<file path="config.mk">
export PLATFORM = asap7
export DESIGN_NAME = branch_resolve_queue_flat
export DESIGN_NICKNAME = d
export VERILOG_FILES = /design/src/rtl/branch_resolve_queue_if.sv /design/src/rtl/branch_resolve_queue.sv /design/src/flat_wrapper.sv
export SDC_FILE = /design/constraint.sdc
export NUM_CORES = 1
export LEC_CHECK = 0
export BUFFER_PORTS_ARGS = -buffer_cell BUFx2_ASAP7_75t_R
export CAP_MARGIN = 20
export CORE_MARGIN = 1
export CORE_UTILIZATION = 45
export CORNER = WC
export DETAILED_ROUTE_END_ITERATION = 16
export PLACE_DENSITY = 0.68
export SLEW_MARGIN = 25
export SYNTH_ARGS = -nofsm -noshare
export SYNTH_HDL_FRONTEND = slang
export SYNTH_SLANG_ARGS = --single-unit
export TNS_END_PERCENT = 1
</file>
<file path="constraint.sdc">
# times in ps, capacitances in fF
create_clock -name clk_i -period 1250 [get_ports clk_i]
set_input_delay 0 -clock clk_i [delete_from_list [all_inputs] [get_ports clk_i]]
set_output_delay 0 -clock clk_i [all_outputs]
set_load 1 [all_outputs]
</file>
<file path="src/rtl/branch_resolve_queue_if.sv">
// branch_resolve_queue_if: IF allocation, MEM resolution and predictor-update/redirect signals
interface branch_resolve_queue_if #(
  parameter int DEPTH = 4,
  parameter int IDX_W = 6,
  parameter int PC_W  = 32
);
  localparam int CW = $clog2(DEPTH) + 1;
  logic             alloc_valid_i;
  logic             alloc_ready_o;
  logic [IDX_W-1:0] alloc_pht_idx_i;
  logic             alloc_pred_taken_i;
  logic             resolve_valid_i;
  logic             resolve_taken_i;
  logic [PC_W-1:0]  resolve_target_i;
  logic [PC_W-1:0]  resolve_pc_plus4_i;
  logic             flush_i;
  logic             branch_result_valid_o;
  logic             branch_taken_o;
  logic [IDX_W-1:0] mem_pht_idx_o;
  logic             mispredict_o;
  logic [PC_W-1:0]  redirect_pc_o;
  logic [CW-1:0]    count_o;
  logic             underflow_o;
  modport master (
    output alloc_valid_i, alloc_pht_idx_i, alloc_pred_taken_i, resolve_valid_i,
           resolve_taken_i, resolve_target_i, resolve_pc_plus4_i, flush_i,
    input  alloc_ready_o, branch_result_valid_o, branch_taken_o, mem_pht_idx_o,
           mispredict_o, redirect_pc_o, count_o, underflow_o
  );
  modport slave (
    input  alloc_valid_i, alloc_pht_idx_i, alloc_pred_taken_i, resolve_valid_i,
           resolve_taken_i, resolve_target_i, resolve_pc_plus4_i, flush_i,
    output alloc_ready_o, branch_result_valid_o, branch_taken_o, mem_pht_idx_o,
           mispredict_o, redirect_pc_o, count_o, underflow_o
  );
endinterface

</file>
<file path="src/rtl/branch_resolve_queue.sv">
// branch_resolve_queue: in-order gshare prediction tracker with predictor update and mispredict redirect
module branch_resolve_queue #(
  parameter int DEPTH = 4,
  parameter int IDX_W = 6,
  parameter int PC_W  = 32
) (
  input logic clk_i,
  input logic rst_ni,
  branch_resolve_queue_if.slave bus
);
  localparam int PW = $clog2(DEPTH);
  localparam int CW = PW + 1;
  logic [IDX_W-1:0] idx_q [DEPTH];
  logic [DEPTH-1:0] pred_q;
  logic [PW-1:0]    rd_q, wr_q;
  logic [CW-1:0]    cnt_q;
  logic             alloc_fire, res_fire, mis, kill;
  assign bus.alloc_ready_o = cnt_q < CW'(DEPTH);
  assign bus.count_o       = cnt_q;
  assign alloc_fire        = bus.alloc_valid_i & bus.alloc_ready_o;
  assign res_fire          = bus.resolve_valid_i & (cnt_q != '0);
  assign mis               = res_fire & (bus.resolve_taken_i != pred_q[rd_q]);
  // a mispredict squashes younger entries exactly like an external flush
  assign kill              = bus.flush_i | mis;
  always_ff @(posedge clk_i) begin
    if (alloc_fire & ~kill) begin
      idx_q[wr_q]  <= bus.alloc_pht_idx_i;
      pred_q[wr_q] <= bus.alloc_pred_taken_i;
    end
  end
  always_ff @(posedge clk_i) begin
    if (!rst_ni) begin
      rd_q                      <= '0;
      wr_q                      <= '0;
      cnt_q                     <= '0;
      bus.branch_result_valid_o <= 1'b0;
      bus.branch_taken_o        <= 1'b0;
      bus.mem_pht_idx_o         <= '0;
      bus.mispredict_o          <= 1'b0;
      bus.redirect_pc_o         <= '0;
      bus.underflow_o           <= 1'b0;
    end else begin
      bus.branch_result_valid_o <= res_fire;
      bus.mispredict_o          <= mis;
      bus.underflow_o           <= bus.underflow_o | (bus.resolve_valid_i & (cnt_q == '0));
      if (res_fire) begin
        bus.branch_taken_o <= bus.resolve_taken_i;
        bus.mem_pht_idx_o  <= idx_q[rd_q];
      end
      if (mis) bus.redirect_pc_o <= bus.resolve_taken_i ? bus.resolve_target_i : bus.resolve_pc_plus4_i;
      if (kill) begin
        rd_q  <= wr_q;
        cnt_q <= '0;
      end else begin
        wr_q  <= wr_q + PW'(alloc_fire);
        rd_q  <= rd_q + PW'(res_fire);
        cnt_q <= cnt_q + CW'(alloc_fire) - CW'(res_fire);
      end
    end
  end
endmodule

</file>
<file path="src/flat_wrapper.sv">
// flat-port wrapper written by rule: the top's interface ports become plain ports
module branch_resolve_queue_flat 
#(
  parameter int DEPTH = 4,
  parameter int IDX_W = 6,
  parameter int PC_W  = 32
)
  (clk_i, rst_ni, bus_alloc_valid_i, bus_alloc_pht_idx_i, bus_alloc_pred_taken_i, bus_resolve_valid_i, bus_resolve_taken_i, bus_resolve_target_i, bus_resolve_pc_plus4_i, bus_flush_i, bus_alloc_ready_o, bus_branch_result_valid_o, bus_branch_taken_o, bus_mem_pht_idx_o, bus_mispredict_o, bus_redirect_pc_o, bus_count_o, bus_underflow_o);
  branch_resolve_queue_if #(.DEPTH(DEPTH), .IDX_W(IDX_W), .PC_W(PC_W)) bus_i ();
  input logic clk_i;
  input logic rst_ni;
  input wire logic [$bits(bus_i.alloc_valid_i)-1:0] bus_alloc_valid_i;
  input wire logic [$bits(bus_i.alloc_pht_idx_i)-1:0] bus_alloc_pht_idx_i;
  input wire logic [$bits(bus_i.alloc_pred_taken_i)-1:0] bus_alloc_pred_taken_i;
  input wire logic [$bits(bus_i.resolve_valid_i)-1:0] bus_resolve_valid_i;
  input wire logic [$bits(bus_i.resolve_taken_i)-1:0] bus_resolve_taken_i;
  input wire logic [$bits(bus_i.resolve_target_i)-1:0] bus_resolve_target_i;
  input wire logic [$bits(bus_i.resolve_pc_plus4_i)-1:0] bus_resolve_pc_plus4_i;
  input wire logic [$bits(bus_i.flush_i)-1:0] bus_flush_i;
  output wire logic [$bits(bus_i.alloc_ready_o)-1:0] bus_alloc_ready_o;
  output wire logic [$bits(bus_i.branch_result_valid_o)-1:0] bus_branch_result_valid_o;
  output wire logic [$bits(bus_i.branch_taken_o)-1:0] bus_branch_taken_o;
  output wire logic [$bits(bus_i.mem_pht_idx_o)-1:0] bus_mem_pht_idx_o;
  output wire logic [$bits(bus_i.mispredict_o)-1:0] bus_mispredict_o;
  output wire logic [$bits(bus_i.redirect_pc_o)-1:0] bus_redirect_pc_o;
  output wire logic [$bits(bus_i.count_o)-1:0] bus_count_o;
  output wire logic [$bits(bus_i.underflow_o)-1:0] bus_underflow_o;
  assign bus_i.alloc_valid_i = bus_alloc_valid_i;
  assign bus_i.alloc_pht_idx_i = bus_alloc_pht_idx_i;
  assign bus_i.alloc_pred_taken_i = bus_alloc_pred_taken_i;
  assign bus_i.resolve_valid_i = bus_resolve_valid_i;
  assign bus_i.resolve_taken_i = bus_resolve_taken_i;
  assign bus_i.resolve_target_i = bus_resolve_target_i;
  assign bus_i.resolve_pc_plus4_i = bus_resolve_pc_plus4_i;
  assign bus_i.flush_i = bus_flush_i;
  assign bus_alloc_ready_o = bus_i.alloc_ready_o;
  assign bus_branch_result_valid_o = bus_i.branch_result_valid_o;
  assign bus_branch_taken_o = bus_i.branch_taken_o;
  assign bus_mem_pht_idx_o = bus_i.mem_pht_idx_o;
  assign bus_mispredict_o = bus_i.mispredict_o;
  assign bus_redirect_pc_o = bus_i.redirect_pc_o;
  assign bus_count_o = bus_i.count_o;
  assign bus_underflow_o = bus_i.underflow_o;
  branch_resolve_queue #(.DEPTH(DEPTH), .IDX_W(IDX_W), .PC_W(PC_W)) u_core (.clk_i(clk_i), .rst_ni(rst_ni), .bus(bus_i));
endmodule
</file>
### After elaboration in Yosys (flattened, before gate mapping)

Memories as Yosys holds them, arrays and structs flattened. A register that Yosys moved wholly into a read port is not among the register bits.
Index checks and enable logic that the tools add are counted.
W data, S select, Z words.

* output and inout bits: 46
* RAM bits: 24
* bits in registers: 47
* word-level logic and storage cells: 42
* input bits: 77
* memories: 1

Memories
* u_core.idx_q: words 4, width 6, read ports 1, clocked after memory_dff 1, write ports 1, RTL line branch_resolve_queue.sv:13 `logic [IDX_W-1:0] idx_q [DEPTH];`

* bitwise gates (word level): 9
* eq/ne operators: 1
* magnitude comparators: 4
* add/sub/neg operators: 4
* reductions and logical operators: 5
* multiplexer cells: 9

Operators by type and width (number)
* $mux W32: 1
* $lt A2 B3 Y1 const B: 2
* $and A1 B1 Y1: 5
* $add A2 B1 Y2: 2
* $bwmux W4: 1
* $mux W1: 4
* $add A3 B1 Y3: 1
* $logic_not A3 Y1: 1
* $lt A3 B3 Y1 const B: 1
* $reduce_bool A3 Y1: 1
* $sub A3 B1 Y3: 1
* $bmux W1 S2: 1
* $demux W1 S2: 1
* $ge A2 B1 Y1 const B: 1
* $mux W2: 1
* $not A1 Y1: 2
* $or A1 B1 Y1: 2
* $reduce_or A2 Y1: 1
* $logic_and A1 B1 Y1: 1
* $logic_not A1 Y1: 1
* $ne A1 B1 Y1: 1

### Depth between registers and ports, before layout

Gate-level depths: netlist (run 1).

* depth in word-level cells: 9
* gate-level depth with buffers: 9
* depth with buffers taken out: 8

### Least setup slack after synthesis (run 1)

Ideal clock, no wire load.

* path kind: flip-flop to flip-flop
* start point: register u_core.cnt_q[2], in the netlist u_core.bus.count_o[2]
* end point: register u_core.cnt_q[2], in the netlist u_core.bus.count_o[2]
* library setup time: 29.9 ps
* path buffers: 1
* arrival: 420.0 ps
* stages on the path, launching flop included: 10
* slack: 800.1 ps
* required time: 1220.1 ps
* clock period less this slack: 449.9 ps
* cells stage by stage: DFFHQNx1 > BUFx3 > NAND3x1 > AND2x2 > NAND2x1 > OAI21x1 > AND3x1 > FAx1 > MAJx2 > NOR2x1

* longest elaborated chain between the ends: 5
* elaborated cells between the ends (all ways): 9
* those cells by class: 2 x add/sub; 1 x order compare; 4 x bitwise; 2 x reduce/logical

RTL lines
* start: declaration: RTL line branch_resolve_queue.sv:16 `logic [CW-1:0] cnt_q;`
* start signal: assignment: RTL line branch_resolve_queue.sv:57 `cnt_q <= cnt_q + CW'(alloc_fire) - CW'(res_fire);`
* branches (longest 5 deep; another with $lt A3 B3 Y1)

Parallel ways; which one is timed is not known.
A chain may end at the register's enable or synchronous reset.

### Worst setup path in the final report (run 1)

* start point: register u_core.rd_q[1]
* end point: register u_core.cnt_q[1], in the netlist u_core.bus.count_o[1]

* longest elaborated chain between the ends: 6

RTL lines
* start: declaration: RTL line branch_resolve_queue.sv:15 `logic [PW-1:0] rd_q, wr_q;`
* start signal: assignment: RTL line branch_resolve_queue.sv:52 `rd_q <= wr_q;`
* start signal: assignment: RTL line branch_resolve_queue.sv:56 `rd_q <= rd_q + PW'(res_fire);`
* $bmux W1 S2: RTL line branch_resolve_queue.sv:22 `assign mis = res_fire & (bus.resolve_taken_i != pred_q[rd_q]);`
* $mux W1 (not written as such): RTL line branch_resolve_queue.sv:22
* $ne A1 B1 Y1: RTL line branch_resolve_queue.sv:22
* $and A1 B1 Y1: RTL line branch_resolve_queue.sv:22
* $or A1 B1 Y1: RTL line branch_resolve_queue.sv:24 `assign kill = bus.flush_i | mis;`
* $reduce_or A2 Y1 (no line)

Every way passes these cells. The select of a mux whose other input is x is not followed.

==> results.md, run 1 <==
- Clk pin slew, worst setup/hold paths: between 30 and 40 ps
- DR WL M4: 96 microns
- Postcts setup bufs: 0
- Port bufs: 122
- FFs w/ async S/R, synth: 0
- Synth Register Bits: 77
- Nets: 678
- Top metal layer carrying routed signals: M5
- Largest net degree at the start of global routing: 47
- Initial Util: 0.467
- Hold path depth: 4
- Reg power frac: 0.496
- Total GRT Usage: 0.0745
- Status: finished, final reports clean
- Pwr Density: 2170 mW/mm^2
- Final setup vio count: 0
- TNS Setup: 0 ps
- Max_cap viols: 0
- WS Path Type: register to register
- Post-synth net total: 584
- Commonest non-fill, non-tap cell in the layout: BUFx2
- WL per Instance: around 1.7 microns
- Post-synthesis area per instance: around 0.12 sq um
- Synth cell types: 33
- Clock Tree Buf Depth: 2
- Fraction of layout cells with a size suffix above 1: 0.556
- Reg2reg path depth: 8
- Fill cells: between 700 and 800
- CTS tree: built
- RSZ-0062 raised after global routing: no
- Setup ws final: 559 ps
- Final wirelength: 1170 microns
- DR DRC count: 0
- Root Driver: BUFx4
- Clock power frac: 0.266
- Highest-count cells in the layout ignoring fill and taps: 152 x BUFx2, 79 x INVx1, 76 x DFFHQNx1
- Grt ovf: 0
- Initial DRC count: 67
- M2 WL: 510 microns
- M3 wire length: about 500 microns
- Switching Fraction: 0.248
- # rows: 42
- Core area: between 100 and 150 sq um
- Die W: between 10 and 15 microns
- Sink Count: a little under 80
- Die area: between 150 and 200 sq um
- N_diodes: 0
- Logic pwr share: 0.239
- Post-DR vias/cell: approximately 6.3
- Area Growth Syn to Fin: 12.9%
- Worst slew margin: 0.363
- Post-Syn Area: just over 60 sq um
- Post_cts resized: 0
- Worst Path Arrival: a little under 800 ps
- Max FO, Critical Path: 33
- Mapped Cells: 506
- Internal power component: between 0.1 and 0.15 mW
- Tmin final: approximately 690 ps
- Number of global-route vias before repair: about 3.9k
- TritonCTS Buffers: 9
- CP endpoint kind: register
- VDD IR max: 0.754 mV
- Overall Power: 0.151 mW
- Final HPWL DP: about 860 microns
- Most used flip-flop cell after synthesis: DFFHQNx1
- H-tree level count: 3
- Worst EP required: roughly 1300 ps
- Drt pass-1 iters: 4
- F_max: about 1400 MHz
- Fin Clk Skew: about 6.4 ps
- Clock latency on the worst-skew pair: between 90 and 100 ps
- Pin slew with the least headroom to its limit: between 200 and 250 ps
- Die height: approximately 14 microns
- I/O pin count: 123
- Final Cycle Share: 0.553
- Final GP Congestion: roughly 0.56
- Switching pwr: between 0.03 and 0.04 mW
- CTS Hold Bufs: 20
- Total number of vias: approximately 4.3k
- Hold crit path type: input port to register
- Leak Pwr: approximately 900 nW
- Hold Violations, Final: 0
- Fin. max-slew vios: 0
- Reg area: 22.5 sq um
- Wire length of the first global-routing pass: approximately 1800 microns
- Register area share after synthesis: 0.365
- Ys Warns: 1
- Multi-input logic area: ~28 sq um
- Startpoint Class: register
- Setup WS pre-CTS: 562 ps
- Antenna-violating nets left: 0
area by class of cell:
class                           count  share of cell area
Multi-Input combinational cell    279               0.400
Clock buffer                       13              0.0252
Sequential cell                    77               0.324
Timing Repair Buffer              153               0.163
Inverter                           80              0.0509
Tap cell                           84              0.0353
Clock inverter                      2             0.00210
cells in the mapped netlist (2+ instances only):
library cell | n | area, sq um
AO21x1 | 37 | 3.24
AO21x2 | 7 | 0.714
BUFx2 | 32 | 2.33
AND4x1 | 2 | 0.204
NAND2x2 | 2 | 0.292
AND3x1 | 11 | 0.962
AND2x2 | 36 | 3.15
INVx1 | 79 | 3.46
OAI21x1 | 2 | 0.233
OA21x2 | 28 | 2.86
NAND3x1 | 2 | 0.321
OR3x1 | 31 | 2.71
BUFx6f | 32 | 4.67
BUFx3 | 4 | 0.350
NOR2x1 | 5 | 0.437
OA211x2 | 53 | 6.18
OR4x1 | 3 | 0.306
NOR2x2 | 3 | 0.437
DFFHQNx1 | 77 | 22.5
OR2x2 | 32 | 2.80
NAND2x1 | 16 | 1.40
registers in the layout, indices dropped and copies added, names as in the netlist:
register / flops
u_core.bus.count_o: 3
u_core.bus.mem_pht_idx_o: 6
u_core.bus.redirect_pc_o: 32
u_core.rd_q: 2
u_core.bus.underflow_o: 1
u_core.bus.branch_result_valid_o: 1
u_core.bus.branch_taken_o: 1
u_core.pred_q: 4
u_core.bus.mispredict_o: 1
u_core.wr_q: 2
u_core.idx_q: 24
through the flow:
stage	hold WS [ps]	util	instance area [sq um]	cells
after floorplan	28.1	-	61.5	506
after global placement	48.4	0.495	65.2	644
after detailed placement	49.4	0.495	65.2	644
after CTS	0.0175	0.521	68.6	679
after global routing	0.515	0.527	69.4	688
final	4.89	0.527	69.4	688
final timing paths:
path | from | endpoint | slack, ps
max | u_core.rd_q[1]$_SDFF_PN0_ | u_core.bus.count_o[1]$_SDFF_PP0_ | 559
min | bus_resolve_valid_i | u_core.bus.branch_result_valid_o$_SDFF_PN0_ | 5
max reg2reg | u_core.rd_q[1]$_SDFF_PN0_ | u_core.bus.count_o[1]$_SDFF_PP0_ | 559
min reg2reg | u_core.idx_q[2][3]$_DFFE_PP_ | u_core.idx_q[2][3]$_DFFE_PP_ | 101
layer usage:
metal | vias to the layer above | track usage
M7 | - | 0
M6 | 0 | 0
M5 | 0 | 0.0332
M4 | 70 | 0.0223
M3 | 247 | 0.131
M2 | 2187 | 0.181
M1 | 1800 | -
worst max-delay path, stage by stage (launching register included):
cell      delay (ps)
DFFHQNx2         177
AND2x2            64
AO21x2            49
NOR3x1            30
OA31x2           115
BUFx2            127
OR3x1             69
NOR2x1            22
BUFx2             33
kinds of logic (layout without fill, tap and decap cells):
| logic type | count (synthesis) | count (layout) | synth area share |
|---|---|---|---|
| xor gates and xnor gates | 2 | 2 | 0.00522 |
| adders and majority gates | 2 | 2 | 0.00546 |
| DFF | 77 | 77 | 0.365 |
| AOI/OAI and AO/OA | 130 | 130 | 0.224 |
| and+or+nand+nor | 145 | 145 | 0.216 |
| buffers and inverters | 150 | 248 | 0.183 |
power by group through the flow:
stage	Clock (mW)	Sequential (mW)	Combinational [mW]
after global placement	0	0.0770	0.0342
after floorplan	0	0.0763	0.0315
after detailed placement	0	0.0770	0.0346
final	0.0400	0.0746	0.0359
after CTS	0.0408	0.0747	0.0356
after global routing	0.0425	0.0750	0.0378
(Power assumes the default switching activity.)
==> inputs of run 2 (changes only) <==
==> constraint.sdc (replaced) <==
# times in ps, capacitances in fF
create_clock -name clk_i -period 685 [get_ports clk_i]
set_input_delay 0 -clock clk_i [delete_from_list [all_inputs] [get_ports clk_i]]
set_output_delay 0 -clock clk_i [all_outputs]
set_load 1 [all_outputs]
==> run 2 against run 1 <==
Effect of this change: fmax increased by 20%; power increased by 75%; worst setup slack got worse by 450 ps; flip-flop and latch count unchanged; clock power increased by 56%; die area unchanged.
==> results.md, run 2 (synthesis gave the netlist of run 1 again) <==
- Status: finished, final reports clean
- Worst slew margin: 0.354 (-0.00917)
- Sink Count: 77 (unchanged)
- Final setup vio count: 0 (unchanged)
- Clock power frac: 0.237 (-0.029)
- Initial DRC count: 77 (+15%)
- Reg2reg path depth: 5 (-3)
- Largest reg by FF count: u_core.bus.redirect_pc_o
- Final HPWL DP: 880 microns (+2.6%)
- Hold crit path type: input port to register
- # rows: 42 (unchanged)
- Pin slew with the least headroom to its limit: 207 ps (+2.93 ps)
- Reg2reg start: u_core.bus.count_o[2]$_SDFF_PP0_
- Root Driver: BUFx4
- Register-to-register setup slack: 111 ps (-448 ps)
- Clock Tree Buf Depth: 2 (unchanged)
- Switching Fraction: 0.264 (+0.0157)
- Die height: 13.7 microns (unchanged)
- Pwr Density: 3810 mW/mm^2 (+75%)
- Die W: 13.7 microns (unchanged)
- Switching pwr: 0.0696 mW (+86%)
- Overall Power: 0.264 mW (+75%)
- Startpoint Class: register
- Wire length of the first global-routing pass: 1960 microns (+6.8%)
- Worst R2R End: u_core.bus.redirect_pc_o[13]$_SDFFE_PN0P_
- Crit-path max cell delay: 124 ps (-53 ps)
- Crit-path cells: NAND3x1 > AND2x2 > OA31x2 > BUFx5 > OA211x2
- I/O pin count: 123 (unchanged)
- Total GRT Usage: 0.0795 (+0.00498)
- Antenna-violating nets left: 0 (unchanged)
- CP endpoint kind: register
- Final instance area: 69.4 sq um (about the same)
- Internal power component: 0.194 mW (+72%)
- Placed cell areas: 65.5 sq um (+0.40%)
- Initial Util: 0.467 (unchanged)
- Hold path depth: 4 (unchanged)
- VDD IR max: 1.06 mV (+41%)
- Grt ovf: 0 (unchanged)
- Postcts setup bufs: 0 (unchanged)
- TNS Setup: 0 ps (unchanged)
- Final cell count without fillers: 692 (+0.58%)
- Dpl cells: 647 (+0.47%)
- TritonCTS Buffers: 9 (unchanged)
- Commonest non-fill, non-tap cell in the layout: BUFx2
- Drt pass-1 iters: 3 (-1)
- Tmin final: 574 ps (-117 ps)
- Fin Clk Skew: 6.11 ps (-0.330 ps)
- Leak Pwr: 925 nW (about the same)
- DR DRC count: 0 (unchanged)
- Max FO, Critical Path: 32 (-3.0%)
- Logic pwr share: 0.248 (+0.009)
- Area Growth Syn to Fin: 12.9% (about the same)
- Final GP Congestion: 0.561 (+0.59%)
- Post_cts resized: 0 (unchanged)
- Total number of vias: 4450 (+3.4%)
- Port bufs: 122 (unchanged)
- Hold slack: 3.49 ps (-1.40 ps)
- Min-delay src: bus_alloc_pht_idx_i[4]
- N_diodes: 0 (unchanged)
- Biggest regs: u_core.bus.redirect_pc_o x32, u_core.idx_q x24, u_core.bus.mem_pht_idx_o x6
- Fin. max-slew vios: 0 (unchanged)
- WS Path Type: register to register
- Nets: 681 (+0.44%)
- Clk pin slew, worst setup/hold paths: 36 ps (+2 ps)
- Final wirelength: 1230 microns (+4.8%)
- Fraction of layout cells with a size suffix above 1: 0.559 (+0.00292)
- Hold path endpoint: u_core.idx_q[2][4]$_DFFE_PP_
- RSZ-0062 raised after global routing: no
- Die area: 187 sq um (unchanged)
- Worst Path Arrival: 645 ps (-138 ps)
- F_max: 1740 MHz (+20%)
- WL per Instance: 1.77 microns (+4.2%)
- Reg power frac: 0.515 (+0.019)
- Worst EP required: 756 ps (-586 ps)
- Slowest-stage cell, CP: OA31x2
- Max_cap viols: 0 (unchanged)
- Post-DR vias/cell: 6.43 (+2.8%)
- Clock latency on the worst-skew pair: 92 ps (about the same)
- Number of global-route vias before repair: 4098 (+6.2%)
- CTS tree: built
- Max FFs per register: 32 (unchanged)
- Hold Violations, Final: 0 (unchanged)
- Core area: 132 sq um (unchanged)
- Highest-count cells in the layout ignoring fill and taps: 154 x BUFx2, 79 x INVx1, 76 x DFFHQNx1
- H-tree level count: 3 (unchanged)
- Largest net degree at the start of global routing: 47 (unchanged)
- Final Cycle Share: 0.838 (+0.285)
-- run 2: cell types whose count changed in the layout (fill, tap and decap cells not counted), sizes merged --
cell,previous run,this run
BUF,166,169
INV,82,83
-- run 2: worst max-delay path, delay by kind of cell, from the launching register on --
| kind | cells | cell delay [ps] |
|---|---|---|
| AOI/OAI and AO/OA | 2 | 180 |
| buffers and inverters | 1 | 95 |
| DFF | 1 | 123 |
| and+or+nand+nor | 2 | 135 |
-- run 2: worst max path at each step --
stage,from,end,slack [ps],cells past startpoint
after floorplan,u_core.bus.count_o[2]$_SDFF_PP0_,u_core.bus.count_o[2]$_SDFF_PP0_,235,9
after global placement,u_core.bus.count_o[2]$_SDFF_PP0_,u_core.bus.redirect_pc_o[15]$_SDFFE_PN0P_,132,5
after detailed placement,u_core.bus.count_o[2]$_SDFF_PP0_,u_core.bus.redirect_pc_o[9]$_SDFFE_PN0P_,120,5
after CTS,u_core.bus.count_o[2]$_SDFF_PP0_,u_core.bus.redirect_pc_o[9]$_SDFFE_PN0P_,115,5
after global routing,u_core.bus.count_o[2]$_SDFF_PP0_,u_core.bus.redirect_pc_o[13]$_SDFFE_PN0P_,88,5
final,u_core.bus.count_o[2]$_SDFF_PP0_,u_core.bus.redirect_pc_o[13]$_SDFFE_PN0P_,111,5
-- run 2: through the flow --
stage / util / setup WS [ps]
floorplan: - / 235
global placement: 0.497 / 132
detailed placement: 0.497 / 120
CTS: 0.521 / 115
global route: 0.527 / 88.1
finish: 0.527 / 111
-- run 2: area by class of cell --
cell class              instances  area [sq um]
fillers                       724          62.3
clock inverters                 3         0.219
clock buffers                  13          1.34
flip-flops and latches         77          22.5
well taps                      84          2.45
inverters                      80          3.53
multi-input cells             279          27.7
repair buffers                156          11.6
-- run 2: power groups by stage --
stage	logic [mW]	registers (mW)	clock network, mW
after floorplan	0.0569	0.139	0
after global placement	0.0623	0.140	0
after detailed placement	0.0630	0.140	0
after CTS	0.0651	0.136	0.0634
after global routing	0.0692	0.137	0.0671
final	0.0656	0.136	0.0625
-- run 2: routing by layer --
metal / GRT usage / routed length [microns] / part of all wire / vias to the layer above
M5: 0.0330 / 65 / 0.053 / 2
M1: - / - / - / 1807
M3: 0.141 / 542 / 0.44 / 264
M7: 0 / 0 / 0 / -
M6: 0 / 0 / 0 / 0
M4: 0.0235 / 92 / 0.075 / 74
M2: 0.193 / 524 / 0.43 / 2303
-- run 2: what timing repair did --
item	4_1_cts	5_1_grt
hold buffers	21	6
setup endpoints to repair	0	0
hold endpoints to repair	37	10
==> inputs of run 3 (changes only) <==
--- a/config.mk
+++ b/config.mk
@@ -5,13 +5,14 @@
 export SDC_FILE = /design/constraint.sdc
 export NUM_CORES = 1
 export LEC_CHECK = 0
+export ABC_AREA = 1
 export BUFFER_PORTS_ARGS = -buffer_cell BUFx2_ASAP7_75t_R
 export CAP_MARGIN = 20
 export CORE_MARGIN = 1
 export CORE_UTILIZATION = 45
 export CORNER = WC
 export DETAILED_ROUTE_END_ITERATION = 16
-export PLACE_DENSITY = 0.68
+export PLACE_DENSITY = 0.71
 export SLEW_MARGIN = 25
 export SYNTH_ARGS = -nofsm -noshare
 export SYNTH_HDL_FRONTEND = slang
==> constraint.sdc (replaced) <==
# times in ps, capacitances in fF
create_clock -name clk_i -period 470 [get_ports clk_i]
set_input_delay 0 -clock clk_i [delete_from_list [all_inputs] [get_ports clk_i]]
set_output_delay 0 -clock clk_i [all_outputs]
set_load 1 [all_outputs]
==> run 3 against run 2 <==
Effect of this change: via count increased by 13%; worst setup slack got worse by 86 ps; synthesized cell count decreased by 2.0%; sequential share of layout area decreased by 5.2 points; clock-buffer cell count increased by 2; global-route usage increased by 1.3 points; first-iteration DRC count decreased by 31%; largest cell class unchanged; largest power group unchanged.
==> results.md, run 3 <==
- Final wirelength: 1350 microns (+10%)
- I/O pin count: 123 (unchanged)
- Register area share after synthesis: 0.374 (+0.00888)
- Biggest regs: u_core.bus.redirect_pc_o x32, u_core.idx_q x24, u_core.bus.mem_pht_idx_o x6
- Hold Violations, Final: 0 (unchanged)
- Largest cells by area after synthesis: DFFHQNx1 37%, OA21x2 14%, AO21x1 8.5%
- Synth Register Bits: 77 (unchanged)
- Startpoint Class: register
- Commonest non-fill, non-tap cell in the layout: BUFx2
- Post-Syn Area: 60.0 sq um (-2.4%)
- FFs w/ async S/R, synth: 0 (unchanged)
- Largest family of logic cells by synthesized area: compound AO/OA/AOI/OAI gates
- Wire length of the first global-routing pass: 2190 microns (+12%)
- Highest-count cells in the layout ignoring fill and taps: 264 x BUFx2, 83 x OA21x2, 82 x INVx1
- XOR/XNOR share of the synthesized area: 0.00535 (+0.000127)
- Most used cell along the critical path: NOR2x1
- Largest net degree at the start of global routing: 33 (-30%)
- Status: finished, final reports clean
- Clock Tree Buf Depth: 2 (unchanged)
- Core area: 130 sq um (-0.93%)
- Max FO, Critical Path: 20 (-38%)
- Initial DRC count: 53 (-31%)
- Final setup vio count: 0 (unchanged)
- Crit-path max cell delay: 85 ps (-39 ps)
- Fill cells: 646 (-11%)
- WS Path Type: register to register
- Leak Pwr: 1110 nW (+20%)
- Crit-path cells: BUFx6f > INVx4 > NOR2x1 > NOR2x1 > OAI21x1 > AOI21x1 > NOR2x2 > BUFx3 > AND4x1 > BUFx2
- Reg2reg path depth: 10 (+5)
- Fin Clk Skew: 6.71 ps (+0.599 ps)
- Nets: 825 (+21%)
- H-tree level count: 3 (unchanged)
- Final instance area: 82.5 sq um (+19%)
- TritonCTS Buffers: 9 (unchanged)
- RSZ-0062 raised after global routing: no
- Worst Path Arrival: 519 ps (-126 ps)
- Final GP Congestion: 0.556 (-0.89%)
- Slowest-stage cell, CP: DFFHQNx1
- Postcts setup bufs: 0 (unchanged)
- Synth cell types: 26 (-21%)
- Die W: 13.5 microns (-1.0%)
- Worst EP required: 544 ps (-212 ps)
- Number of global-route vias before repair: 4908 (+20%)
- DR DRC count: 0 (unchanged)
- Total GRT Usage: 0.0921 (+0.0127)
- CP endpoint kind: register
- Root Driver: BUFx4
- Post-synth net total: 574 (-1.7%)
- Mapped Cells: 496 (-2.0%)
- Hold path depth: 5 (+1)
- # rows: 42 (unchanged)
- Compound-Gate Fraction of Synth Area: 0.291 (+0.0665)
- Max FFs per register: 32 (unchanged)
- CTS tree: built
- Most used flip-flop cell after synthesis: DFFHQNx1
- Die area: 183 sq um (-2.0%)
- Post-synthesis area per instance: 0.121 sq um (-0.40%)
- N_diodes: 0 (unchanged)
- Sink Count: 77 (unchanged)
- Tmin final: 445 ps (-129 ps)
- Post-synth top cells: 83 x OA21x2, 82 x INVx1, 77 x DFFHQNx1, 58 x AO21x1, 43 x AND2x2
- Total number of vias: 5034 (+13%)
- Final HPWL DP: 953 microns (+8.4%)
- Worst slew margin: 0.476 (+0.121)
- Fin. max-slew vios: 0 (unchanged)
- Antenna-violating nets left: 0 (unchanged)
- Max_cap viols: 0 (unchanged)
- Grt ovf: 0 (unchanged)
- Share of the synthesized area in the top cell type: 0.374 (+0.00888)
- Final Cycle Share: 0.947 (+0.109)
- Initial Util: 0.460 (-0.00680)
- Fraction of layout cells with a size suffix above 1: 0.576 (+0.0166)
- Post-DR vias/cell: 6.02 (-6.4%)
- Ys Warns: 1 (unchanged)
- Largest reg by FF count: u_core.bus.redirect_pc_o
- F_max: 2250 MHz (+29%)
- Core Util, Final: 0.632 (+0.105)
- Die height: 13.5 microns (-1.0%)
- Synth area leader: DFFHQNx1
- Pwr Density: 5360 mW/mm^2 (+41%)
- Adder-Cell Fraction of Synth Area: 0.00340 (-0.00205)
- Pin slew with the least headroom to its limit: 168 ps (-38.9 ps)
- Cell with the most instances after synthesis: OA21x2
- Placed cell areas: 70.7 sq um (+7.9%)
- Clk pin slew, worst setup/hold paths: 38 ps (+2 ps)
- Port bufs: 122 (unchanged)
- Drt pass-1 iters: 4 (+1)
- Simple-Gate Fraction of Synth Area: 0.217 (+0.00113)
- Hold crit path type: input port to register
- VDD IR max: 2.23 mV (+110%)
- WL per Instance: 1.62 microns (-8.6%)
- Clock latency on the worst-skew pair: 92 ps (about the same)
- Area Growth Syn to Fin: 37.4%
run 3: area by class of cell:
type / instances / area, sq um / area share
clock buffers: 15 / 2.58 / 0.0313
clock inverters: 1 / 0.102 / 0.00124
inverters: 87 / 3.97 / 0.0481
multi-input cells: 302 / 31.0 / 0.376
flip-flops and latches: 77 / 22.5 / 0.272
well taps: 84 / 2.45 / 0.0297
repair buffers: 270 / 19.9 / 0.241
run 3: routing by layer:
metal  up-vias  global-route usage  wire length, microns
M7           -                   0                     0
M6           0                   0                     0
M5           0              0.0312                    63
M4          78              0.0238                   122
M3         270               0.185                   626
M2        2589               0.209                   538
M1        2097                   -                     -
run 3: cells by family after synthesis:
family / Yosys count
AOI/OAI and AO/OA: 173
buffers and inverters: 117
adders and majority gates: 1
and+or+nand+nor: 126
DFF: 77
xor gates and xnor gates: 2
run 3: timing repair:
action | CTS | global route
hold buffers | 124 | 1
gates resized for setup | 1 | 0
hold endpoints to repair | 68 | 1
endpoints found under the setup margin | 27 | 0
run 3: final timing paths:
check / start / to / slack (ps)
worst min-delay path: bus_alloc_pht_idx_i[5] / u_core.idx_q[2][5]$_DFFE_PP_ / 2
worst min register to register: u_core.idx_q[3][3]$_DFFE_PP_ / u_core.idx_q[3][3]$_DFFE_PP_ / 95
worst max register to register: u_core.rd_q[0]$_SDFF_PN0_ / u_core.bus.count_o[0]$_SDFF_PP0_ / 25
worst max-delay path: u_core.rd_q[0]$_SDFF_PN0_ / u_core.bus.count_o[0]$_SDFF_PP0_ / 25
run 3: per-stage QoR:
| stage | power [mW] | hold slack (ps) | setup WS (ps) | cells | setup TNS [ps] |
|---|---|---|---|---|---|
| after floorplan | 0.268 | 14.7 | -11.7 | 496 | -114 |
| after global placement | 0.290 | 51.7 | 7.90 | 695 | 0 |
| after detailed placement | 0.291 | 51.9 | 1.52 | 695 | 0 |
| after CTS | 0.443 | 0.0257 | 24.8 | 835 | 0 |
| after global routing | 0.455 | 0.333 | 4.69 | 836 | 0 |
| final | 0.442 | 1.93 | 24.9 | 836 | 0 |
run 3: worst max-delay path, delay by kind of cell (launching register included):
kind                   cells  cell delay (ps)
AOI/OAI and AO/OA          2               60
buffers and inverters      4              153
DFF                        1               85
and+or+nand+nor            4              126
run 3: report_power, final:
part | internal (mW) | switching (mW)
sequential | 0.180 | 0.00908
clock | 0.0871 | 0.0544
combinational | 0.0615 | 0.0487
